Note: the PDK is modified. The flow below ran on ASAP7 with modified .lib files, in which the cells' delays, pin capacitances and power were randomly rescaled. The results are therefore not those of the original ASAP7. The other PDK files (.lef, .gds, wire RC) are unchanged.

**src/rtl/countdown_timer_bcd.sv**
```systemverilog
// countdown_timer_bcd: BCD minutes:seconds countdown with prescaler, coin-add, hold and expiry flag.
// Define LOW_TIME_WARN_EN to drive Warning for the last 0:01..0:09 seconds.
module countdown_timer_bcd #(
  parameter int MIN_DIGITS = 2,
  parameter int TICK_DIV = 1
) (
  input  logic                    Clk,
  input  logic                    nReset,
  input  logic [4*MIN_DIGITS-1:0] Preset,
  input  logic                    Load,
  input  logic                    Add,
  input  logic                    Enable,
  input  logic                    Clear,
  output logic [4*MIN_DIGITS+7:0] PresentTime,
  output logic                    Busy,
  output logic                    Done,
  output logic                    Expired,
  output logic                    Warning
);
  localparam int MW = 4*MIN_DIGITS;
  localparam int TW = MW+8;
  localparam int PW = TICK_DIV > 1 ? $clog2(TICK_DIV) : 1;
  localparam logic [PW-1:0] PMAX = PW'(TICK_DIV-1);
  localparam logic [1:0] IDLE = 2'd0, HOLD = 2'd1, RUN = 2'd2, DONE = 2'd3;

  logic [1:0] st, ns;
  logic [PW-1:0] pre, np;
  logic [TW-1:0] nt, base, dec;
  logic [MW-1:0] pm;
  logic run, tick, nexp;

  function automatic logic [MW-1:0] clamp(input logic [MW-1:0] m);
    logic [MW-1:0] r;
    r = m;
    for (int i = 0; i < MIN_DIGITS; i++) r[4*i +: 4] = r[4*i +: 4] > 4'd9 ? 4'd9 : r[4*i +: 4];
    return r;
  endfunction

  // Saturating +1:00; a full minute field jumps straight to all-9s:59
  function automatic logic [TW-1:0] add_min(input logic [TW-1:0] t);
    logic [TW-1:0] r;
    logic c, n9;
    r = t;
    c = 1'b1;
    n9 = 1'b1;
    for (int i = 0; i < MIN_DIGITS; i++) n9 = n9 & (t[8+4*i +: 4] == 4'd9);
    for (int i = 0; i < MIN_DIGITS; i++)
      if (c) begin
        c = r[8+4*i +: 4] == 4'd9;
        r[8+4*i +: 4] = c ? 4'd0 : r[8+4*i +: 4] + 4'd1;
      end
    return n9 ? {{MIN_DIGITS{4'd9}}, 8'h59} : r;
  endfunction

  function automatic logic [TW-1:0] dec1(input logic [TW-1:0] t);
    logic [TW-1:0] r;
    logic b;
    r = t;
    b = r[3:0] == 4'd0;
    r[3:0] = b ? 4'd9 : r[3:0] - 4'd1;
    if (b) begin
      b = r[7:4] == 4'd0;
      r[7:4] = b ? 4'd5 : r[7:4] - 4'd1;
    end
    for (int i = 0; i < MIN_DIGITS; i++)
      if (b) begin
        b = r[8+4*i +: 4] == 4'd0;
        r[8+4*i +: 4] = b ? 4'd9 : r[8+4*i +: 4] - 4'd1;
      end
    return r;
  endfunction

  always_comb begin
    pm = clamp(Preset);
    run = st == RUN && Enable;
    tick = run && pre == PMAX;
    base = Add ? add_min(PresentTime) : PresentTime;
    dec = dec1(base);
    ns = st;
    nt = PresentTime;
    np = run ? (tick ? '0 : pre + 1'b1) : pre;
    nexp = 1'b0;
    if (Clear) begin
      ns = IDLE;
      nt = '0;
      np = '0;
    end else if (Load) begin
      ns = pm == '0 ? IDLE : run ? RUN : HOLD;
      nt = {pm, 8'h00};
      np = '0;
    end else begin
      nt = tick ? dec : base;
      nexp = tick && dec == '0;
      ns = run ? (nexp ? DONE : RUN) : (Add || st == RUN) ? HOLD : (st == HOLD && Enable) ? RUN : st;
    end
  end

  always_ff @(posedge Clk or negedge nReset)
    if (!nReset) begin
      st <= IDLE;
      pre <= '0;
      PresentTime <= '0;
      Busy <= 1'b0;
      Done <= 1'b0;
      Expired <= 1'b0;
    end else begin
      st <= ns;
      pre <= np;
      PresentTime <= nt;
      Busy <= ns == RUN;
      Done <= ns == DONE;
      Expired <= nexp;
    end

`ifdef LOW_TIME_WARN_EN
  always_ff @(posedge Clk or negedge nReset)
    if (!nReset) Warning <= 1'b0;
    else Warning <= (ns == HOLD || ns == RUN) && nt[TW-1:4] == '0 && nt[3:0] != 4'd0;
`else
  assign Warning = 1'b0;
`endif
endmodule

```
**config.mk**
```make
export PLATFORM = asap7
export DESIGN_NAME = countdown_timer_bcd
export DESIGN_NICKNAME = d
export VERILOG_FILES = /design/src/rtl/countdown_timer_bcd.sv
export SDC_FILE = /design/constraint.sdc
export NUM_CORES = 1
export LEC_CHECK = 0
export BUFFER_PORTS_ARGS = -buffer_cell BUFx2_ASAP7_75t_R
export CAP_MARGIN = 20
export CELL_PAD_IN_SITES_DETAIL_PLACEMENT = 0
export CELL_PAD_IN_SITES_GLOBAL_PLACEMENT = 1
export CORE_MARGIN = 2
export CORE_UTILIZATION = 40
export CORNER = TC
export CTS_CLUSTER_SIZE = 8
export DETAILED_ROUTE_END_ITERATION = 12
export GPL_TIMING_DRIVEN = 1
export HOLD_SLACK_MARGIN = 15.0
export PLACE_DENSITY = 0.77
export SLEW_MARGIN = 40
export SYNTH_ARGS = -nofsm -noshare
export SYNTH_HDL_FRONTEND = slang
export SYNTH_SLANG_ARGS = --single-unit
export TC_NLDM_LIB_FILES = /design/modified/asap7sc7p5t_AO_RVT_TT_nldm_211120.lib /design/modified/asap7sc7p5t_INVBUF_RVT_TT_nldm_220122.lib /design/modified/asap7sc7p5t_OA_RVT_TT_nldm_211120.lib /design/modified/asap7sc7p5t_SIMPLE_RVT_TT_nldm_211120.lib /design/modified/asap7sc7p5t_SEQ_RVT_TT_nldm_220123.lib
```
**constraint.sdc**
```tcl
# times in ps, capacitances in fF
create_clock -name Clk -period 320 [get_ports Clk]
set_input_delay 32 -clock Clk [delete_from_list [all_inputs] [get_ports Clk]]
set_output_delay 32 -clock Clk [all_outputs]
set_load 10 [all_outputs]
```
**asap7_excerpts/config.mk**
```make
# Excerpt of asap7/config.mk
# The design's config.mk overrides what is set with ?=.
export DONT_USE_CELLS          = *x1p*_ASAP7* *xp*_ASAP7*
export DONT_USE_CELLS          += SDF* ICG*
export PLACE_DENSITY ?= 0.60
export MIN_ROUTING_LAYER       ?= M2
export MIN_CLK_ROUTING_LAYER   ?= M4
export MAX_ROUTING_LAYER       ?= M7
```
**asap7_excerpts/tech.lef**
```lef
# Excerpt of asap7/lef/asap7_tech_1x_201209.lef
LAYER M2
  TYPE ROUTING ;
  DIRECTION HORIZONTAL ;
  WIDTH 0.018 ;
  PITCH 0.045 0.036 ;
END M2
LAYER M3
  TYPE ROUTING ;
  DIRECTION VERTICAL ;
  PITCH 0.036 ;
  WIDTH 0.018 ;
END M3
LAYER M4
  TYPE ROUTING ;
  DIRECTION HORIZONTAL ;
  PITCH 0.048 ;
  WIDTH 0.024 ;
END M4
LAYER M5
  TYPE ROUTING ;
  DIRECTION VERTICAL ;
  PITCH 0.048 ;
  WIDTH 0.024 ;
END M5
LAYER M6
  TYPE ROUTING ;
  DIRECTION HORIZONTAL ;
  PITCH 0.064 ;
  WIDTH 0.032 ;
END M6
LAYER M7
  TYPE ROUTING ;
  DIRECTION VERTICAL ;
  PITCH 0.064 ;
  WIDTH 0.032 ;
  TYPE ROUTING ;
  DIRECTION VERTICAL ;
END M7
# Excerpt of asap7/lef/asap7sc7p5t_28_R_1x_220121a.lef
SITE asap7sc7p5t
  CLASS CORE ;
  SIZE 0.054 BY 0.270 ;
END asap7sc7p5t
```
**asap7_excerpts/setRC.tcl**
```tcl
# Excerpt of asap7/setRC.tcl
# kohm/um and fF/um, for estimates until the routed wires are extracted.
set_layer_rc -layer M2 -resistance 4.62311E-02 -capacitance 1.84542E-01
set_layer_rc -layer M3 -resistance 3.63251E-02 -capacitance 1.53955E-01
set_layer_rc -layer M4 -resistance 2.03083E-02 -capacitance 1.89434E-01
set_layer_rc -layer M5 -resistance 1.93005E-02 -capacitance 1.71593E-01
set_layer_rc -layer M6 -resistance 1.18619E-02 -capacitance 1.76146E-01
set_layer_rc -layer M7 -resistance 1.25311E-02 -capacitance 1.47030E-01
set_wire_rc -signal -resistance 3.23151E-02 -capacitance 1.73323E-01
set_wire_rc -clock -resistance 5.13971E-02 -capacitance 1.44549E-01
```
**asap7_excerpts/modified/cells.lib**
```liberty
/* Modified .lib (not the original ASAP7 values) */
/* Excerpt of the modified library that the flow read. It holds, for a selection of cell families,
   the type with the most instances after synthesis of the first run. Some cells of the worst setup
   path after layout of the first run are included. Some of that path's arcs have their delay table,
   with only the index points near the path's slews and loads. Where several tables fit an arc's
   edges, the slowest sets its delay; tables that set no delay on this path are left out. Further
   tables are examples, with their first few index points only. All files have the units and
   conditions of the first. Other cells, attributes and tables are omitted. */
/* /design/modified/asap7sc7p5t_AO_RVT_TT_nldm_211120.lib (modified) */
library (asap7sc7p5t_AO_RVT_TT_nldm_211120) {
  delay_model : table_lookup;
  capacitive_load_unit (1,ff);
  leakage_power_unit : "1pW";
  time_unit : "1ps";
  voltage_unit : "1V";
  nom_voltage : 0.7;
  lu_table_template (delay_template_7x7_x1) {
    variable_1 : input_net_transition;
    variable_2 : total_output_net_capacitance;
  }
  cell (AO21x1_ASAP7_75t_R) {
    area : 0.08748;
    leakage_power () {
      value : 235.386;
    }
    pin (Y) {
      direction : output;
      function : "(A1 * A2) + (B)";
      max_capacitance : 46.08;
    }
    pin (A1) {
      direction : input;
      capacitance : 0.639429;
      rise_capacitance : 0.639429;
      fall_capacitance : 0.629601;
    }
    pin (A2) {
      direction : input;
      capacitance : 0.655523;
      rise_capacitance : 0.655523;
      fall_capacitance : 0.655051;
    }
    pin (B) {
      direction : input;
      capacitance : 0.656348;
      rise_capacitance : 0.649186;
      fall_capacitance : 0.656348;
    }
  }
  cell (AOI211x1_ASAP7_75t_R) {
    area : 0.17496;
    pin (Y) {
      direction : output;
      function : "(!A1 * !B * !C) + (!A2 * !B * !C)";
      max_capacitance : 46.08;
      timing () {
        related_pin : "A1";
        timing_sense : negative_unate;
        timing_type : combinational;
        cell_rise (delay_template_7x7_x1) {
          index_1 ("5, 10, 20, 40");
          index_2 ("2.88, 5.76");
          values ( \
            "19.3706, 31.8553", \
            "20.3675, 32.853", \
            "22.0383, 34.5303", \
            "25.0915, 37.6144" \
          );
        }
      }
    }
    pin (A1) {
      direction : input;
      capacitance : 0.944555;
      rise_capacitance : 0.935365;
      fall_capacitance : 0.944555;
    }
    pin (A2) {
      direction : input;
      capacitance : 1.04082;
      rise_capacitance : 1.02267;
      fall_capacitance : 1.04082;
    }
    pin (B) {
      direction : input;
      capacitance : 1.01277;
      rise_capacitance : 0.997007;
      fall_capacitance : 1.01277;
    }
    pin (C) {
      direction : input;
      capacitance : 1.10882;
      rise_capacitance : 1.10882;
      fall_capacitance : 1.10804;
    }
  }
}
/* /design/modified/asap7sc7p5t_INVBUF_RVT_TT_nldm_220122.lib (modified) */
library (asap7sc7p5t_INVBUF_RVT_TT_nldm_211120) {
  lu_table_template (delay_template_7x7_x1) {
    variable_1 : input_net_transition;
    variable_2 : total_output_net_capacitance;
  }
  cell (BUFx2_ASAP7_75t_R) {
    area : 0.0729;
    leakage_power () {
      value : 211.46;
    }
    pin (Y) {
      direction : output;
      function : "A";
      max_capacitance : 92.16;
    }
    pin (A) {
      direction : input;
      capacitance : 0.710591;
      rise_capacitance : 0.710591;
      fall_capacitance : 0.710526;
    }
  }
  cell (BUFx3_ASAP7_75t_R) {
    area : 0.08748;
    pin (Y) {
      direction : output;
      function : "A";
      max_capacitance : 92.16;
      timing () {
        related_pin : "A";
        timing_sense : positive_unate;
        timing_type : combinational;
        cell_fall (delay_template_7x7_x1) {
          index_1 ("20, 40, 80");
          index_2 ("2.88, 5.76");
          values ( \
            "15.7537, 18.1823", \
            "19.8624, 22.3716", \
            "25.5499, 28.2055" \
          );
        }
      }
    }
    pin (A) {
      direction : input;
      capacitance : 0.837355;
      rise_capacitance : 0.837355;
      fall_capacitance : 0.837323;
    }
  }
  cell (INVx1_ASAP7_75t_R) {
    area : 0.04374;
    leakage_power () {
      value : 84.412;
    }
    pin (Y) {
      direction : output;
      function : "!A";
      max_capacitance : 46.08;
      timing () {
        related_pin : "A";
        timing_sense : negative_unate;
        timing_type : combinational;
        cell_rise (delay_template_7x7_x1) {
          index_1 ("5, 10");
          index_2 ("0.72, 1.44, 2.88");
          values ( \
            "4.21336, 6.00316, 9.50105", \
            "5.30661, 7.0857, 10.5609" \
          );
        }
      }
    }
    pin (A) {
      direction : input;
      capacitance : 0.626127;
      rise_capacitance : 0.626127;
      fall_capacitance : 0.625843;
    }
  }
}
/* /design/modified/asap7sc7p5t_OA_RVT_TT_nldm_211120.lib (modified) */
library (asap7sc7p5t_OA_RVT_TT_nldm_211120) {
  lu_table_template (delay_template_7x7_x1) {
    variable_1 : input_net_transition;
    variable_2 : total_output_net_capacitance;
  }
  power_lut_template (power_template_7x7_x1) {
    variable_1 : input_transition_time;
    variable_2 : total_output_net_capacitance;
  }
  cell (OA21x2_ASAP7_75t_R) {
    area : 0.10206;
    leakage_power () {
      value : 240.06;
    }
    pin (Y) {
      direction : output;
      function : "(A1 * B) + (A2 * B)";
      max_capacitance : 92.16;
      internal_power () {
        related_pin : "B";
        when : "(!A1 * A2)";
        rise_power (power_template_7x7_x1) {
          index_1 ("5, 10, 20");
          index_2 ("1.44, 2.88");
          values ( \
            "0.226554, 0.237502", \
            "0.221724, 0.232342", \
            "0.216266, 0.221182" \
          );
        }
      }
    }
    pin (A1) {
      direction : input;
      capacitance : 0.560231;
      rise_capacitance : 0.552616;
      fall_capacitance : 0.560231;
    }
    pin (A2) {
      direction : input;
      capacitance : 0.59074;
      rise_capacitance : 0.589763;
      fall_capacitance : 0.59074;
    }
    pin (B) {
      direction : input;
      capacitance : 0.578381;
      rise_capacitance : 0.578381;
      fall_capacitance : 0.570762;
    }
  }
  cell (OA222x2_ASAP7_75t_R) {
    area : 0.17496;
    pin (Y) {
      direction : output;
      function : "(A1 * B1 * C1) + (A1 * B1 * C2) + (A1 * B2 * C1) + (A1 * B2 * C2) + (A2 * B1 * C1) + (A2 * B1 * C2) + (A2 * B2 * C1) + (A2 * B2 * C2)";
      max_capacitance : 92.16;
      timing () {
        related_pin : "C2";
        timing_sense : positive_unate;
        timing_type : combinational;
        when : "(!A1 * A2 * !B1 * B2 * !C1)";
        cell_fall (delay_template_7x7_x1) {
          index_1 ("5, 10, 20");
          index_2 ("1.44, 2.88");
          values ( \
            "22.5123, 25.414", \
            "23.4648, 26.3652", \
            "25.3111, 28.2099" \
          );
        }
      }
    }
    pin (A1) {
      direction : input;
      capacitance : 0.594962;
      rise_capacitance : 0.594843;
      fall_capacitance : 0.594962;
    }
    pin (A2) {
      direction : input;
      capacitance : 0.550884;
      rise_capacitance : 0.54401;
      fall_capacitance : 0.550884;
    }
    pin (B1) {
      direction : input;
      capacitance : 0.550043;
      rise_capacitance : 0.550043;
      fall_capacitance : 0.54353;
    }
    pin (B2) {
      direction : input;
      capacitance : 0.503901;
      rise_capacitance : 0.502965;
      fall_capacitance : 0.503901;
    }
    pin (C1) {
      direction : input;
      capacitance : 0.553967;
      rise_capacitance : 0.553967;
      fall_capacitance : 0.54664;
    }
    pin (C2) {
      direction : input;
      capacitance : 0.520339;
      rise_capacitance : 0.520339;
      fall_capacitance : 0.519962;
    }
  }
}
/* /design/modified/asap7sc7p5t_SIMPLE_RVT_TT_nldm_211120.lib (modified) */
library (asap7sc7p5t_SIMPLE_RVT_TT_nldm_211120) {
  lu_table_template (delay_template_7x7_x1) {
    variable_1 : input_net_transition;
    variable_2 : total_output_net_capacitance;
  }
  power_lut_template (power_template_7x7_x1) {
    variable_1 : input_transition_time;
    variable_2 : total_output_net_capacitance;
  }
  cell (AND2x2_ASAP7_75t_R) {
    area : 0.08748;
    pin (Y) {
      direction : output;
      function : "(A * B)";
      max_capacitance : 92.16;
      timing () {
        related_pin : "B";
        timing_sense : positive_unate;
        timing_type : combinational;
        cell_fall (delay_template_7x7_x1) {
          index_1 ("20, 40");
          index_2 ("1.44, 2.88");
          values ( \
            "19.0105, 21.4218", \
            "24.0494, 26.5444" \
          );
        }
      }
    }
    pin (A) {
      direction : input;
      capacitance : 0.536492;
      rise_capacitance : 0.536492;
      fall_capacitance : 0.521814;
    }
    pin (B) {
      direction : input;
      capacitance : 0.584217;
      rise_capacitance : 0.583888;
      fall_capacitance : 0.584217;
    }
  }
  cell (AND3x1_ASAP7_75t_R) {
    area : 0.08748;
    leakage_power () {
      value : 154.163;
    }
    pin (Y) {
      direction : output;
      function : "(A * B * C)";
      max_capacitance : 46.08;
      internal_power () {
        related_pin : "C";
        rise_power (power_template_7x7_x1) {
          index_1 ("5, 10, 20");
          index_2 ("0.72, 1.44, 2.88");
          values ( \
            "0.0740353, 0.0772649, 0.080736", \
            "0.0716008, 0.0746823, 0.0781743", \
            "0.0680116, 0.0708074, 0.072542" \
          );
        }
      }
    }
    pin (A) {
      direction : input;
      capacitance : 0.654628;
      rise_capacitance : 0.653903;
      fall_capacitance : 0.654628;
    }
    pin (B) {
      direction : input;
      capacitance : 0.613847;
      rise_capacitance : 0.613847;
      fall_capacitance : 0.600622;
    }
    pin (C) {
      direction : input;
      capacitance : 0.613042;
      rise_capacitance : 0.613042;
      fall_capacitance : 0.598597;
    }
  }
  cell (NAND2x1_ASAP7_75t_R) {
    area : 0.08748;
    leakage_power () {
      value : 128.642;
    }
    pin (Y) {
      direction : output;
      function : "(!A) + (!B)";
      max_capacitance : 46.08;
      timing () {
        related_pin : "A";
        timing_sense : negative_unate;
        timing_type : combinational;
        cell_rise (delay_template_7x7_x1) {
          index_1 ("5, 10");
          index_2 ("0.72, 1.44");
          values ( \
            "6.33003, 8.13819", \
            "7.37642, 9.24394" \
          );
        }
      }
    }
    pin (A) {
      direction : input;
      capacitance : 1.30704;
      rise_capacitance : 1.30704;
      fall_capacitance : 1.25924;
    }
    pin (B) {
      direction : input;
      capacitance : 1.30724;
      rise_capacitance : 1.30527;
      fall_capacitance : 1.30724;
    }
  }
  cell (NOR2x1_ASAP7_75t_R) {
    area : 0.08748;
    leakage_power () {
      value : 138.686;
    }
    pin (Y) {
      direction : output;
      function : "(!A * !B)";
      max_capacitance : 46.08;
      timing () {
        related_pin : "A";
        timing_sense : negative_unate;
        timing_type : combinational;
        cell_rise (delay_template_7x7_x1) {
          index_1 ("5, 10");
          index_2 ("0.72, 1.44, 2.88");
          values ( \
            "9.59102, 12.4904, 18.2021", \
            "11.1448, 14.0671, 19.8085" \
          );
        }
      }
    }
    pin (A) {
      direction : input;
      capacitance : 1.38188;
      rise_capacitance : 1.32997;
      fall_capacitance : 1.38188;
    }
    pin (B) {
      direction : input;
      capacitance : 1.40371;
      rise_capacitance : 1.40371;
      fall_capacitance : 1.4003;
    }
  }
  cell (OR2x2_ASAP7_75t_R) {
    area : 0.08748;
    leakage_power () {
      value : 267.331;
    }
    pin (Y) {
      direction : output;
      function : "(A) + (B)";
      max_capacitance : 92.16;
      timing () {
        related_pin : "B";
        timing_sense : positive_unate;
        timing_type : combinational;
        cell_rise (delay_template_7x7_x1) {
          index_1 ("40, 80");
          index_2 ("1.44, 2.88, 5.76");
          values ( \
            "25.3711, 28.4305, 33.8812", \
            "32.1618, 35.3383, 40.8421" \
          );
        }
      }
    }
    pin (A) {
      direction : input;
      capacitance : 0.749941;
      rise_capacitance : 0.733278;
      fall_capacitance : 0.749941;
    }
    pin (B) {
      direction : input;
      capacitance : 0.770731;
      rise_capacitance : 0.770731;
      fall_capacitance : 0.768947;
    }
  }
  cell (TIEHIx1_ASAP7_75t_R) {
    area : 0.04374;
    leakage_power () {
      value : 1.56953;
    }
    pin (H) {
      direction : output;
      function : "1";
    }
  }
  cell (XNOR2x2_ASAP7_75t_R) {
    area : 0.16038;
    leakage_power () {
      value : 444.69;
    }
    pin (Y) {
      direction : output;
      function : "(A * B) + (!A * !B)";
      max_capacitance : 92.16;
      timing () {
        related_pin : "A";
        timing_sense : positive_unate;
        timing_type : combinational;
        when : "B";
        cell_rise (delay_template_7x7_x1) {
          index_1 ("5, 10");
          index_2 ("1.44, 2.88, 5.76");
          values ( \
            "19.8862, 23.2423, 29.0058", \
            "20.9348, 24.2904, 30.055" \
          );
        }
      }
    }
    pin (A) {
      direction : input;
      capacitance : 1.05047;
      rise_capacitance : 1.04586;
      fall_capacitance : 1.05047;
    }
    pin (B) {
      direction : input;
      capacitance : 1.01558;
      rise_capacitance : 1.01558;
      fall_capacitance : 0.902632;
    }
  }
}
/* /design/modified/asap7sc7p5t_SEQ_RVT_TT_nldm_220123.lib (modified) */
library (asap7sc7p5t_SEQ_RVT_TT_nldm_220123) {
  lu_table_template (delay_template_7x7) {
    variable_1 : input_net_transition;
    variable_2 : total_output_net_capacitance;
  }
  power_lut_template (passive_power_template_7x1) {
    variable_1 : input_transition_time;
  }
  cell (DFFASRHQNx1_ASAP7_75t_R) {
    area : 0.37908;
    leakage_power () {
      value : 450.146;
    }
    pin (QN) {
      direction : output;
      function : "IQN";
      max_capacitance : 46.08;
      timing () {
        related_pin : "CLK";
        timing_sense : non_unate;
        timing_type : rising_edge;
        cell_fall (delay_template_7x7) {
          index_1 ("20, 40");
          index_2 ("1.44, 2.88");
          values ( \
            "64.4812, 73.7523", \
            "70.2595, 79.5334" \
          );
        }
      }
    }
    pin (CLK) {
      direction : input;
      capacitance : 0.587882;
      rise_capacitance : 0.587882;
      fall_capacitance : 0.585592;
      internal_power () {
        when : "(!D * !RESETN * !SETN * !QN)";
        rise_power (passive_power_template_7x1) {
          index_1 ("5, 10");
          values ( \
            "0.304396, 0.301083" \
          );
        }
      }
    }
    pin (D) {
      direction : input;
      capacitance : 0.713332;
      rise_capacitance : 0.713332;
      fall_capacitance : 0.709619;
    }
    pin (RESETN) {
      direction : input;
      capacitance : 0.939533;
      rise_capacitance : 0.939533;
      fall_capacitance : 0.936401;
    }
    pin (SETN) {
      direction : input;
      capacitance : 1.3709;
      rise_capacitance : 1.36809;
      fall_capacitance : 1.3709;
    }
    ff (IQN,IQNN) {
      clear : "!SETN";
      clocked_on : "CLK";
      next_state : "!D";
      preset : "!RESETN";
    }
  }
}
```
Results with the modified .lib:
* After elaboration in Yosys (flattened, before gate mapping)
Index checks and enable logic that the tools add are counted.
Word-level totals: register bits after elaboration 22, output and inout port bits 20, word-level logic and storage cells 68
Operators by class: $add $sub $neg 7, $lt $le $gt $ge 2, eq/ne operators 6, multiplexer cells 33, bitwise operators 2, reduce and logical (&&, ||, !) cells 12
Operators by type and width (number):
- $mux W16 | 5
- $mux W4 | 12
- $logic_not A16 Y1 | 1
- $logic_not A4 Y1 | 4
- $sub A4 B1 Y4 const B | 4
- $mux W2 | 7
- $mux W1 | 9
- $add A4 B1 Y4 const B | 2
- $eq A4 B4 Y1 const B | 2
- $gt A4 B4 Y1 const B | 2
- $logic_not A8 Y1 | 1
- $eq A2 B2 Y1 const B | 3
- $logic_and A1 B1 Y1 | 4
- $reduce_bool A3 Y1 | 1
- $eq A2 B1 Y1 const B | 1
- $add A1 B1 Y1 const B | 1
- $and A1 B1 Y1 | 1
- $logic_or A1 B1 Y1 | 1
- $not A1 Y1 | 1

* Longest topological paths before layout
Gate-level depths: netlist of the first run.
depth after elaboration 16, gate-level depth with buffers 10, depth with buffers taken out 8

* Worst setup path before layout of the first run
Ideal clock, no wire load.
path type register to register, from register PresentTime[10], to register st[0], library setup time 19.0 ps, arrival 319.3 ps, data required time 301.0 ps, slack -18.4 ps, cell stages (with the launch flop) 10, buffers on the path 1, period minus slack after synthesis 338.4 ps, cell sequence DFFASRHQNx1 > NAND2x1 > OR5x1 > OA21x2 > OA211x2 > BUFx6f > OR2x2 > OR4x1 > AOI211x1 > OR2x2
Between the ends: word-level cells in the longest chain between the ends 14, elaborated cells on any way between the ends 30, classes of those cells 5 x add/sub; 1 x eq/ne; 17 x mux; 1 x bitwise; 6 x reduce/logical
RTL lines:
- from (decl) | RTL line 14 | output logic [4*MIN_DIGITS+7:0] PresentTime,
- from (signal assigned) | RTL line 109 | PresentTime <= nt;
- branches (longest 3 deep; another with $add A4 B1 Y4)
- $mux W16 (*) | RTL line 77 | base = Add ? add_min(PresentTime) : PresentTime;
- branches (longest 4 deep; another with $sub A4 B1 Y4)
- $logic_not A16 Y1 (*) | RTL line 93 | nexp = tick && dec == '0;
- $logic_and A1 B1 Y1 (*) | RTL line 93
- $mux W1 (*) | RTL line 94 | ns = run ? (nexp ? DONE : RUN) : (Add || st == RUN) ? HOLD : (st == HOLD && Enable) ? RUN : st;
- $mux W2 (*) | RTL line 94
- $mux W2 (*) | RTL line 87 | end else if (Load) begin
- $mux W2 (*) | RTL line 83 | if (Clear) begin
- via ns[0] | RTL line 26 | logic [1:0] st, ns;
- to (signal assigned) | RTL line 107 | st <= ns;
- to (decl) | RTL line 26
Mark *: on every way through the listed nets, which the timed path passes. A chain may end at the register's enable or synchronous reset.

* Worst setup path in the final report of the first run
from register PresentTime[8], to register st[0]
The elaborated chain is that of the path after synthesis.

* The excerpt's cells in the synthesized netlist of the first run
Instances and area:
- INVx1 | number 32, area 1.400 sq um
- DFFASRHQNx1 | number 22, area 8.340 sq um
- AND3x1 | number 20, area 1.750 sq um
- OA21x2 | number 17, area 1.735 sq um
- AO21x1 | number 17, area 1.487 sq um
- NAND2x1 | number 17, area 1.487 sq um
- AND2x2 | number 12, area 1.050 sq um
- XNOR2x2 | number 10, area 1.604 sq um
- BUFx2 | number 10, area 0.729 sq um
- NOR2x1 | number 7, area 0.612 sq um
- OR2x2 | number 7, area 0.612 sq um
- AOI211x1 | number 2, area 0.350 sq um
- OA222x2 | number 1, area 0.175 sq um
- TIEHIx1 | number 1, area 0.044 sq um
- types not in the excerpt (20) | number 69, area 7.990 sq um
- total | number 244, area 29.364 sq um

* Worst setup path after layout of the first run, arc by arc
Loads are pin plus wire capacitance. Wire resistance can move a delay away from a plain table lookup.
Launch: path type register to register, launch clock arrival 34.0 ps
Arcs:
- DFFASRHQNx1 | timing arc CLK -> QN, edge in and out rise -> fall, wire delay to the input 0.0 ps, slew at the input 31.5 ps, fanout 3, load 2.82 fF, arc delay 76.6 ps, output arrival 110.6 ps
- OR5x1 | timing arc D -> Y, edge in and out fall -> fall, wire delay to the input 0.2 ps, slew at the input 38.8 ps, fanout 3, load 2.94 fF, arc delay 56.1 ps, output arrival 166.9 ps
- BUFx3 | timing arc A -> Y, edge in and out fall -> fall, wire delay to the input 0.5 ps, slew at the input 29.3 ps, fanout 4, load 3.58 fF, arc delay 18.1 ps, output arrival 185.5 ps
- OA211x2 | timing arc A1 -> Y, edge in and out fall -> fall, wire delay to the input 0.4 ps, slew at the input 9.0 ps, fanout 3, load 2.83 fF, arc delay 25.8 ps, output arrival 211.7 ps
- AND3x1 | timing arc C -> Y, edge in and out fall -> fall, wire delay to the input 0.2 ps, slew at the input 14.5 ps, fanout 6, load 6.34 fF, arc delay 29.0 ps, output arrival 240.9 ps
- AND2x2 | timing arc B -> Y, edge in and out fall -> fall, wire delay to the input 0.6 ps, slew at the input 37.6 ps, fanout 1, load 0.56 fF, arc delay 21.9 ps, output arrival 263.4 ps
- OA222x2 | timing arc C2 -> Y, edge in and out fall -> fall, wire delay to the input 0.0 ps, slew at the input 6.1 ps, fanout 2, load 2.57 fF, arc delay 24.8 ps, output arrival 288.2 ps
- AOI211x1 | timing arc A1 -> Y, edge in and out fall -> rise, wire delay to the input 0.3 ps, slew at the input 12.8 ps, fanout 3, load 3.54 fF, arc delay 23.5 ps, output arrival 312.0 ps
- OR2x2 | timing arc B -> Y, edge in and out rise -> rise, wire delay to the input 0.5 ps, slew at the input 41.5 ps, fanout 1, load 0.78 fF, arc delay 24.2 ps, output arrival 336.7 ps
At the end point: arrival 336.8 ps, data required time 341.7 ps, slack 5.0 ps

Results with the modified .lib:
==> results of run 1 <==
-- per-layer routing --
| metal | track usage | up-vias | routed length [um] |
|---|---|---|---|
| M2 | 0.1212 | 1416 | 276 |
| M4 | 0.01667 | 23 | 68 |
| M7 | 0 | - | 0 |
| M5 | 0.01583 | 0 | 27 |
| M3 | 0.1125 | 149 | 369 |
| M6 | 0 | 0 | 0 |
| M1 | - | 1012 | - |
-- power groups by stage --
stage / registers, mW / clock network [mW] / logic [mW]
after global placement: 0.0620 / 0 / 0.0841
final: 0.0601 / 0.0436 / 0.0874
after global routing: 0.0601 / 0.0481 / 0.0910
after floorplan: 0.0626 / 0 / 0.0681
after detailed placement: 0.0620 / 0 / 0.0840
after CTS: 0.0601 / 0.0448 / 0.0864
-- area by class of cell --
class                           instances  share of cell area
Clock inverter                          1            0.002366
Inverter                               34             0.04101
Sequential cell                        22              0.2256
Multi-Input combinational cell        174              0.4984
Tie cell                               23             0.02721
Tap cell                               62             0.04890
Timing Repair Buffer                   71              0.1506
Clock buffer                            3            0.005915
-- flip-flops by register name (all words and copies together) (netlist names) --
name,cells
pre,1
PresentTime,16
st,2
Busy,1
Expired,1
Done,1
-- synthesized netlist by cell type, types with 2 or more instances --
library cell	count
OA21x2	17
AND3x1	20
XNOR2x2	10
OR2x2	7
NAND2x1	17
BUFx2	10
XOR2x2	2
INVx2	2
OR3x1	5
AO32x1	3
NAND3x1	2
AND2x2	12
AND5x1	8
OR4x1	5
OAI21x1	4
AOI211x1	2
DFFASRHQNx1	22
INVx1	32
NOR2x1	7
OA211x2	9
AND4x1	11
AOI21x1	7
OR5x1	3
AO21x1	17
-- through the flow --
stage | setup slack (ps) | total power, mW | instance area (um^2) | util
final | 4.951 | 0.1911 | 36.97 | 0.5211
after global routing | 1.503 | 0.1993 | 36.97 | 0.5211
after detailed placement | 10.43 | 0.1460 | 35.50 | 0.5003
after CTS | 6.214 | 0.1913 | 36.68 | 0.5170
after floorplan | -10.82 | 0.1307 | 30.28 | -
after global placement | 14.21 | 0.1461 | 35.50 | 0.5003
-- cells by family after synthesis --
logic type	Yosys count	share of synthesized area
AND/OR/NAND/NOR	98	0.3183
XOR/XNOR	12	0.06554
buffers and inverters	46	0.08540
other	2	0.002979
flip-flops	22	0.2840
AO/OA/AOI/OAI	64	0.2438
-- repair_timing --
action,4_1_cts,5_1_grt
setup buffers,0,0
endpoints found under the hold margin,27,4
hold buffers,12,4
-- worst min-delay path, stage by stage --
cell and delay (ps):
BUFx2 12, OA21x2 17, OA21x2 13
-- worst max-delay path by stage --
stage	start	cells past startpoint	to	slack (ps)
final	PresentTime[8]$_DFF_PN0_	8	st[0]$_DFF_PN0_	5
after global routing	PresentTime[8]$_DFF_PN0_	8	st[0]$_DFF_PN0_	2
after detailed placement	PresentTime[8]$_DFF_PN0_	8	Busy$_DFF_PN0_	10
after global placement	PresentTime[8]$_DFF_PN0_	8	Busy$_DFF_PN0_	14
after floorplan	PresentTime[8]$_DFF_PN0_	9	st[0]$_DFF_PN0_	-11
after CTS	PresentTime[8]$_DFF_PN0_	8	st[0]$_DFF_PN0_	6
==> results.txt, run 1 <==
Status -> complete, no violations
Die height -> 12.57 um
Fin cells -> 390
Core Box Area -> 70.96 um^2
Port buffer count -> 32
P_sw -> 0.08705 mW
Slowest cell on crit path -> DFFASRHQNx1
Gr usage total -> 0.05517
Ys async rst share -> 1.000
DR WL/cell -> 1.897 um
Top cells by area, synth -> DFFASRHQNx1, AND3x1, OA21x2
I/O pin cnt -> 34
Hold Path Depth -> 3
Main synth FF type -> DFFASRHQNx1
Worst Hold Class -> input pin to register
CP Capture Type -> register
Number of CTS-inserted buffers -> 3
Vias in the first global route -> 2368
ANT cells -> 0
R2R Path Start -> PresentTime[8]$_DFF_PN0_
Hold Path Sink -> st[1]$_DFF_PN0_
CTS tree -> built
Antenna Violating Nets Remaining -> 0
Reg-to-reg slack, setup -> 5 ps
Clk Latency, worst-skew pair -> 36 ps
Crit Path Category -> register to register
Clock Skews -> 4.817 ps
Clock power share -> 0.228
Die Area -> 157.9 um^2
Clock root cell -> BUFx2
Synth cell types -> 34
Sequential cell fraction of total power -> 0.314
Crit-path cells -> OR5x1, BUFx3, OA211x2, AND3x1, AND2x2, OA222x2, AOI211x1, OR2x2
Worst path max stage delay -> 77 ps
Vias/cell -> 6.667
Share of the synthesized area in the top cell type -> 0.2840
Syn Inst Count -> 244
Critical path buffers and inverters -> 1
Die width -> 12.57 um
Crit-path leading delay family -> simple AND/OR/NAND/NOR gates
Final Setup Violations -> 0
Core Rows -> 31
H-Tree Level Count -> 1
Final Hold Vio Count -> 0
Largest area contributor in the netlist -> DFFASRHQNx1
Max Cap Viol -> 0
Syn. warnings -> 1
Hold path start -> Preset[3]
First-pass GRT wire length -> 1174 um
# resized after CTS -> 0
Tcrit/Tclk final -> 0.9845
Detailed-route via count -> 2600
Comb pwr share -> 0.458
Sw Share -> 0.4556
Clock Path Buffers -> 2
Slew headroom -> 0.7414
Routed wire length -> 740 um
Most frequent cells in the layout -> BUFx2, INVx1, DFFASRHQNx1, TIEHIx1, BUFx3
Starting DRT DRC Count -> 102
CP arrival -> 337 ps
Mapped Area -> 29.36 um^2
Seq/Total Area, Yosys -> 0.2840
Routability Congestion -> 0.5797
DR pass1 iterations -> 4
Post-detail-place hpwl -> 590.3 um
Min Tclk post-route -> 315.0 ps
Pint -> 0.1040 mW
DRC violation count after routing -> 0
Leak pwr -> 50.26 nW
VDD IR-drop max -> 1.541 mV
Commonest non-fill, non-tap cell in the layout -> BUFx2
Proportion of layout cells with a drive suffix above 1 -> 0.4207
Power Density -> 5168 mW/mm^2
Avg Cell Area, Syn -> 0.1203 um^2
Worst Max-Slew Pin Slew -> 82.77 ps
Critical Path Start Type -> register
Clock sinks -> 22
Worst r2r path cells -> 8
Area Overhead vs Synth -> 25.92%
Layout Nets -> 343
Placed cells -> 370
RSZ-0062 raised after global routing -> false
Storage cell area -> 8.340 um^2
Footprint of the multi-input gates -> 18.43 um^2
Total negative slack -> 0 ps
Crit Path Max Fanout -> 6
Grt ovf -> 0
Seq cells post-synth -> 22
Pin count of the biggest net entering global routing -> 23
Initial Util -> 0.4138
Reg-to-reg endpoint -> st[0]$_DFF_PN0_
Fill count -> 427
Hold slack -> 19.83 ps
Worst Path Required -> 342 ps
Final slew viol count -> 0
Reg clk slew, reported paths -> 32 ps
Max Freq -> 3174 MHz
Power figures use the tool's default switching activity.
==> run 2: changes to the inputs <==
--- a/config.mk
+++ b/config.mk
@@ -16,7 +16,7 @@
 export DETAILED_ROUTE_END_ITERATION = 12
 export GPL_TIMING_DRIVEN = 1
 export HOLD_SLACK_MARGIN = 15.0
-export PLACE_DENSITY = 0.77
+export PLACE_DENSITY = 0.74
 export SLEW_MARGIN = 40
 export SYNTH_ARGS = -nofsm -noshare
 export SYNTH_HDL_FRONTEND = slang
==> constraint.sdc (replaced) <==
# times in ps, capacitances in fF
create_clock -name Clk -period 381 [get_ports Clk]
set_input_delay 38.1 -clock Clk [delete_from_list [all_inputs] [get_ports Clk]]
set_output_delay 38.1 -clock Clk [all_outputs]
set_load 10 [all_outputs]
Results with the modified .lib:
==> run 2 against run 1 <==
  * Flip-flop and latch count did not move
  * Total power fell by 18%
  * First-iteration DRC count fell by 12%
  * Hold slack got worse by 2.4 ps
  * Clock power fell by 14%
  * Utilization fell by 2.4 points
  * Final cell count fell by 5.1%
  * Die area did not move
  * Maximum frequency fell by 6.8%
  * Critical path depth rose by 1
  * Global-route usage fell by 0.13 points
  * Register-to-register slack improved by 38 ps
  * Critical endpoint unchanged
  * Largest cell class unchanged
  * Largest power group unchanged
==> results.txt, run 2 (same netlist as run 1, synthesis figures left out) <==
Crit Path Max Fanout -> 13 (was 6)
Die Area -> 157.9 um^2 (unchanged)
Power Density -> 4453 mW/mm^2 (was 5168 mW/mm^2)
Pin count of the biggest net entering global routing -> 23 (unchanged)
Worst Hold Class -> input pin to register (unchanged)
Most frequent cells in the layout -> BUFx2, INVx1, DFFASRHQNx1, TIEHIx1, AND3x1 (was BUFx2, INVx1, DFFASRHQNx1, TIEHIx1, BUFx3)
Worst Setup SP -> PresentTime[9]$_DFF_PN0_ (was PresentTime[8]$_DFF_PN0_)
Fill count -> 419 (was 427)
Port buffer count -> 32 (unchanged)
VDD IR-drop max -> 1.451 mV (was 1.541 mV)
Clk Latency, worst-skew pair -> 36 ps (about the same)
Hold buffers post-CTS -> 7 (was 12)
Status -> complete, no violations (unchanged)
DRC violation count after routing -> 0 (unchanged)
Tcrit/Tclk final -> 0.8876 (was 0.9845)
Crit Path Category -> register to register (unchanged)
Clock sinks -> 22 (unchanged)
Slew headroom -> 0.7455 (was 0.7414)
Largest regs -> PresentTime x16, st x2 (unchanged)
Clock Path Buffers -> 2 (unchanged)
Commonest non-fill, non-tap cell in the layout -> BUFx2 (unchanged)
CP Capture Type -> register (unchanged)
Reg-to-reg endpoint -> st[0]$_DFF_PN0_ (unchanged)
DR pass1 iterations -> 4 (unchanged)
Storage cell area -> 8.340 um^2 (unchanged)
First-pass GRT wire length -> 1138 um (was 1174 um)
CP arrival -> 362 ps (was 337 ps)
Detailed-route via count -> 2552 (was 2600)
Clock Skews -> 4.193 ps (was 4.817 ps)
Die height -> 12.57 um (unchanged)
Core Box Area -> 70.96 um^2 (unchanged)
Post-detail-place hpwl -> 564.8 um (was 590.3 um)
ANT cells -> 0 (unchanged)
Routability Congestion -> 0.5941 (was 0.5797)
Overall power -> 0.1571 mW (was 0.1911 mW)
Area Overhead vs Synth -> 20.16% (was 25.92%)
Post-CTS Setup Repair Bufs -> 0 (unchanged)
Clock root cell -> BUFx2 (unchanged)
# resized after CTS -> 0 (unchanged)
Worst r2r path cells -> 9 (was 8)
Proportion of layout cells with a drive suffix above 1 -> 0.3831 (was 0.4207)
Die width -> 12.57 um (unchanged)
Footprint of the multi-input gates -> 18.43 um^2 (unchanged)
Core Rows -> 31 (unchanged)
Worst slack at placement -> 46.17 ps (was 10.43 ps)
Initial Util -> 0.4138 (unchanged)
Final setup margin -> 42.83 ps (was 4.951 ps)
Reg-to-reg slack, setup -> 43 ps (was 5 ps)
Worst Path Required -> 404 ps (was 342 ps)
Final Setup Violations -> 0 (unchanged)
Max Cap Viol -> 0 (unchanged)
Max reg flops -> 16 (unchanged)
Critical Path Start Type -> register (unchanged)
Crit path to -> st[0]$_DFF_PN0_ (unchanged)
Min Tclk post-route -> 338.2 ps (was 315.0 ps)
RSZ-0062 raised after global routing -> false (unchanged)
Routed wire length -> 728 um (was 740 um)
Vias/cell -> 6.897 (was 6.667)
Vias in the first global route -> 2248 (was 2368)
Layout Nets -> 323 (was 343)
Leak pwr -> 45.98 nW (was 50.26 nW)
Number of CTS-inserted buffers -> 3 (unchanged)
Worst Max-Slew Pin Slew -> 81.44 ps (was 82.77 ps)
I/O pin cnt -> 34 (unchanged)
Max Freq -> 2957 MHz (was 3174 MHz)
Final slew viol count -> 0 (unchanged)
Gr usage total -> 0.05388 (was 0.05517)
Total negative slack -> 0 ps (unchanged)
R2R Path Start -> PresentTime[9]$_DFF_PN0_ (was PresentTime[8]$_DFF_PN0_)
CTS tree -> built (unchanged)
Fin util -> 0.4972 (was 0.5211)
Starting DRT DRC Count -> 90 (was 102)
Final Hold Vio Count -> 0 (unchanged)
DR WL/cell -> 1.968 um (was 1.897 um)
Biggest register -> PresentTime (unchanged)
Grt ovf -> 0 (unchanged)
H-Tree Level Count -> 1 (unchanged)
Reg clk slew, reported paths -> 34 ps (was 32 ps)
Antenna Violating Nets Remaining -> 0 (unchanged)
==> run 2: cell types whose count changed in the layout (fill, tap and decap cells not counted), sizes merged <==
cell,change
BUF,-20
==> run 2: critical path: stages, from the launching register on <==
cell         delay (ps)
DFFASRHQNx1          88
NAND2x1              12
OR5x1                47
BUFx3                23
OA211x2              28
AND3x1               29
AND2x2               22
OA222x2              25
AOI211x1             23
OR2x2                24
==> run 2: layout make-up <==
cell class | count | share of cell area
Multi-Input combinational cell | 174 | 0.5223
Sequential cell | 22 | 0.2364
Tap cell | 62 | 0.05124
Clock inverter | 1 | 0.002479
Tie cell | 23 | 0.02851
Clock buffer | 3 | 0.006198
Inverter | 34 | 0.04298
Timing Repair Buffer | 51 | 0.1099
==> run 2: stage by stage <==
stage / cells / hold WS [ps] / cell area, um^2
after floorplan: 265 / 16.51 / 30.28
after global placement: 358 / 45.92 / 34.39
after detailed placement: 358 / 46.12 / 34.39
after CTS: 369 / 15.18 / 35.21
after global routing: 370 / 17.22 / 35.28
final: 370 / 17.41 / 35.28
==> run 2: metal layers <==
metal,routed length [um],track usage,vias to the layer above,share of wire
M6,0,0,0,0
M7,0,0,-,0
M2,277,0.1203,1411,0.38
M5,23,0.01483,0,0.032
M3,370,0.1112,145,0.51
M1,-,-,972,-
M4,57,0.01300,24,0.078
==> run 2: how the worst min path moves through the flow <==
| stage | from | endpoint | slack [ps] | depth (start not counted) |
|---|---|---|---|---|
| final | Load | pre$_DFFE_PN0P_ | 17 | 3 |
| after global routing | Load | pre$_DFFE_PN0P_ | 17 | 3 |
| after CTS | Preset[3] | PresentTime[10]$_DFF_PN0_ | 15 | 3 |
| after detailed placement | nReset | PresentTime[13]$_DFF_PN0_ | 46 | 1 |
| after global placement | nReset | PresentTime[13]$_DFF_PN0_ | 46 | 1 |
| after floorplan | nReset | Busy$_DFF_PN0_ | 17 | 0 |
==> run 2: power by group <==
| group | internal (mW) | switching [mW] | leakage [nW] |
|---|---|---|---|
| registers | 0.0485 | 0.00253 | 5.04 |
| logic | 0.0270 | 0.0415 | 40.5 |
| clock network | 0.00864 | 0.0289 | 0.486 |
| total | 0.0842 | 0.0729 | 46.0 |
==> run 3: changes to the inputs <==
--- a/config.mk
+++ b/config.mk
@@ -5,7 +5,7 @@
 export SDC_FILE = /design/constraint.sdc
 export NUM_CORES = 1
 export LEC_CHECK = 0
-export BUFFER_PORTS_ARGS = -buffer_cell BUFx2_ASAP7_75t_R
+export BUFFER_PORTS_ARGS = -buffer_cell BUFx3_ASAP7_75t_R
 export CAP_MARGIN = 20
 export CELL_PAD_IN_SITES_DETAIL_PLACEMENT = 0
 export CELL_PAD_IN_SITES_GLOBAL_PLACEMENT = 1
Results with the modified .lib:
==> run 3 against run 2 <==
  * Clock power barely moved
  * Critical path depth did not move
  * Combinational power rose by 3.8%
  * Sequential share of layout area fell by 0.52 points
  * Largest power group unchanged
  * Count of clock-buffer cells in the layout did not move
  * Register-to-register slack got worse by 3 ps
  * Total power rose by 1.7%
  * Cell area rose by 2.2%
  * Routed wire length rose by 1.1%
  * Global-route usage rose by 0.083 points
  * Critical path type unchanged
  * Critical endpoint unchanged
==> results.txt, run 3 (same netlist as run 1, synthesis figures left out) <==
Status -> complete, no violations (unchanged)
M2 WL -> 282 um (was 277 um)
Die height -> 12.57 um (unchanged)
Core Box Area -> 70.96 um^2 (unchanged)
Routability Congestion -> 0.6078 (was 0.5941)
DRC violation count after routing -> 0 (unchanged)
Layout Nets -> 327 (was 323)
Tcrit/Tclk final -> 0.8946 (was 0.8876)
Reg clk slew, reported paths -> 34 ps (about the same)
Pin count of the biggest net entering global routing -> 23 (unchanged)
Power Density -> 4428 mW/mm^2 (was 4453 mW/mm^2)
Max Cap Viol -> 0 (unchanged)
Worst Max-Slew Pin Slew -> 84.95 ps (was 81.44 ps)
Routed wire length -> 736 um (was 728 um)
Area Overhead vs Synth -> 22.84% (was 20.16%)
Routed wl M3 -> 367 um (was 370 um)
Antenna Violating Nets Remaining -> 0 (unchanged)
RSZ-0062 raised after global routing -> false (unchanged)
Initial Util -> 0.4138 (unchanged)
Clock sinks -> 22 (unchanged)
Slew headroom -> 0.7345 (was 0.7455)
Clock Path Buffers -> 2 (unchanged)
Detailed-route via count -> 2576 (was 2552)
Clock Skews -> 4.413 ps (was 4.193 ps)
Max Freq -> 2934 MHz (was 2957 MHz)
Overall power -> 0.1597 mW (was 0.1571 mW)
Crit-path cells -> NAND2x1, OR5x1, BUFx3, OA211x2, AND3x1, AND2x2, OA222x2, AOI211x1, OR2x2 (unchanged)
Clock root cell -> BUFx2 (unchanged)
Commonest non-fill, non-tap cell in the layout -> BUFx3 (was BUFx2)
Crit Path Max Fanout -> 13 (unchanged)
Die Area -> 157.9 um^2 (unchanged)
Number of CTS-inserted buffers -> 3 (unchanged)
Vias in the first global route -> 2295 (was 2248)
Most frequent cells in the layout -> BUFx3, INVx1, DFFASRHQNx1, TIEHIx1, AND3x1 (was BUFx2, INVx1, DFFASRHQNx1, TIEHIx1, AND3x1)
Gr usage total -> 0.05471 (was 0.05388)
Critical Path Start Type -> register (unchanged)
Post-detail-place hpwl -> 565.4 um (was 564.8 um)
Die width -> 12.57 um (unchanged)
I/O pin cnt -> 34 (unchanged)
Grt ovf -> 0 (unchanged)
Vias/cell -> 6.888 (was 6.897)
Clk Latency, worst-skew pair -> 36 ps (about the same)
DR WL/cell -> 1.968 um (about the same)
CP Capture Type -> register (unchanged)
Leak pwr -> 49.25 nW (was 45.98 nW)
Final setup margin -> 40.17 ps (was 42.83 ps)
Worst slack at placement -> 46.22 ps (was 46.17 ps)
CTS tree -> built (unchanged)
M4 WL -> 61 um (was 57 um)
Final Setup Violations -> 0 (unchanged)
Worst Path Required -> 404 ps (about the same)
Port buffer count -> 32 (unchanged)
Worst Hold Class -> input pin to async pin (was input pin to register)
Core Rows -> 31 (unchanged)
VDD IR-drop max -> 1.643 mV (was 1.451 mV)
ANT cells -> 0 (unchanged)
Min Tclk post-route -> 340.8 ps (was 338.2 ps)
# resized after CTS -> 0 (unchanged)
Final slew viol count -> 0 (unchanged)
Crit Path Category -> register to register (unchanged)
Fill count -> 428 (was 419)
Max reg flops -> 16 (unchanged)
First-pass GRT wire length -> 1153 um (was 1138 um)
Starting DRT DRC Count -> 68 (was 90)
Proportion of layout cells with a drive suffix above 1 -> 0.3910 (was 0.3831)
DR pass1 iterations -> 2 (was 4)
Biggest register -> PresentTime (unchanged)
Hold buffers post-CTS -> 10 (was 7)
Post-CTS Setup Repair Bufs -> 0 (unchanged)
CP arrival -> 364 ps (was 362 ps)
Worst path max stage delay -> 88 ps (about the same)
Slowest cell on crit path -> DFFASRHQNx1 (unchanged)
Total negative slack -> 0 ps (unchanged)
Largest regs -> PresentTime x16, st x2 (unchanged)
Final Hold Vio Count -> 0 (unchanged)
H-Tree Level Count -> 1 (unchanged)
-- run 3: power breakdown --
part	switching, mW	internal, mW	total (mW)
logic	0.0421	0.0289	0.0711
registers	0.00243	0.0485	0.0510
clock network	0.0290	0.00864	0.0377
total	0.0736	0.0861	0.160
-- run 3: per-stage QoR --
step | area [um^2] | util | hold slack (ps) | std cells
2_1_floorplan | 30.28 | - | 16.51 | 265
3_3_place_gp | 35.04 | 0.4937 | 37.54 | 360
3_5_place_dp | 35.04 | 0.4937 | 37.08 | 360
4_1_cts | 36.07 | 0.5083 | 17.03 | 374
5_1_grt | 36.07 | 0.5083 | 16.90 | 374
6_report | 36.07 | 0.5083 | 15.70 | 374
-- run 3: final timing paths --
| check | startpoint | endpoint | slack (ps) | cells after the start |
|---|---|---|---|---|
| setup / recovery | PresentTime[9]$_DFF_PN0_ | st[0]$_DFF_PN0_ | 40 | 9 |
| hold / removal | nReset | PresentTime[13]$_DFF_PN0_ | 16 | 3 |
| setup reg to reg | PresentTime[9]$_DFF_PN0_ | st[0]$_DFF_PN0_ | 40 | 9 |
| hold reg to reg | PresentTime[7]$_DFF_PN0_ | PresentTime[7]$_DFF_PN0_ | 69 | 2 |
| max in group asynchronous | nReset | PresentTime[1]$_DFF_PN0_ | 335 | 3 |
| min in group Clk | Preset[7] | PresentTime[15]$_DFF_PN0_ | 18 | 3 |
-- run 3: cell type report --
cell class / instances / area (um^2) / share of cell area
clock buffer: 3 / 0.2187 / 0.006063
clock inverter: 1 / 0.08748 / 0.002425
inverter: 34 / 1.516 / 0.04204
multi-input combinational: 174 / 18.43 / 0.5109
sequential: 22 / 8.340 / 0.2312
tap: 62 / 1.808 / 0.05012
tie: 23 / 1.006 / 0.02789
timing repair buffer: 55 / 4.666 / 0.1293
-- run 3: critical path, delay by kind of cell, from the launching register on --
family | cells | cell delay (ps)
AOI/OAI and AO/OA | 3 | 77
DFF | 1 | 88
buffers and inverters | 1 | 23
and+or+nand+nor | 5 | 136
-- run 3: routing by layer --
metal	GRT usage	up-vias	part of all wire
M2	0.1209	1434	0.38
M7	0	-	0
M5	0.01659	0	0.034
M6	0	0	0
M4	0.01422	26	0.083
M1	-	980	-
M3	0.1121	136	0.50
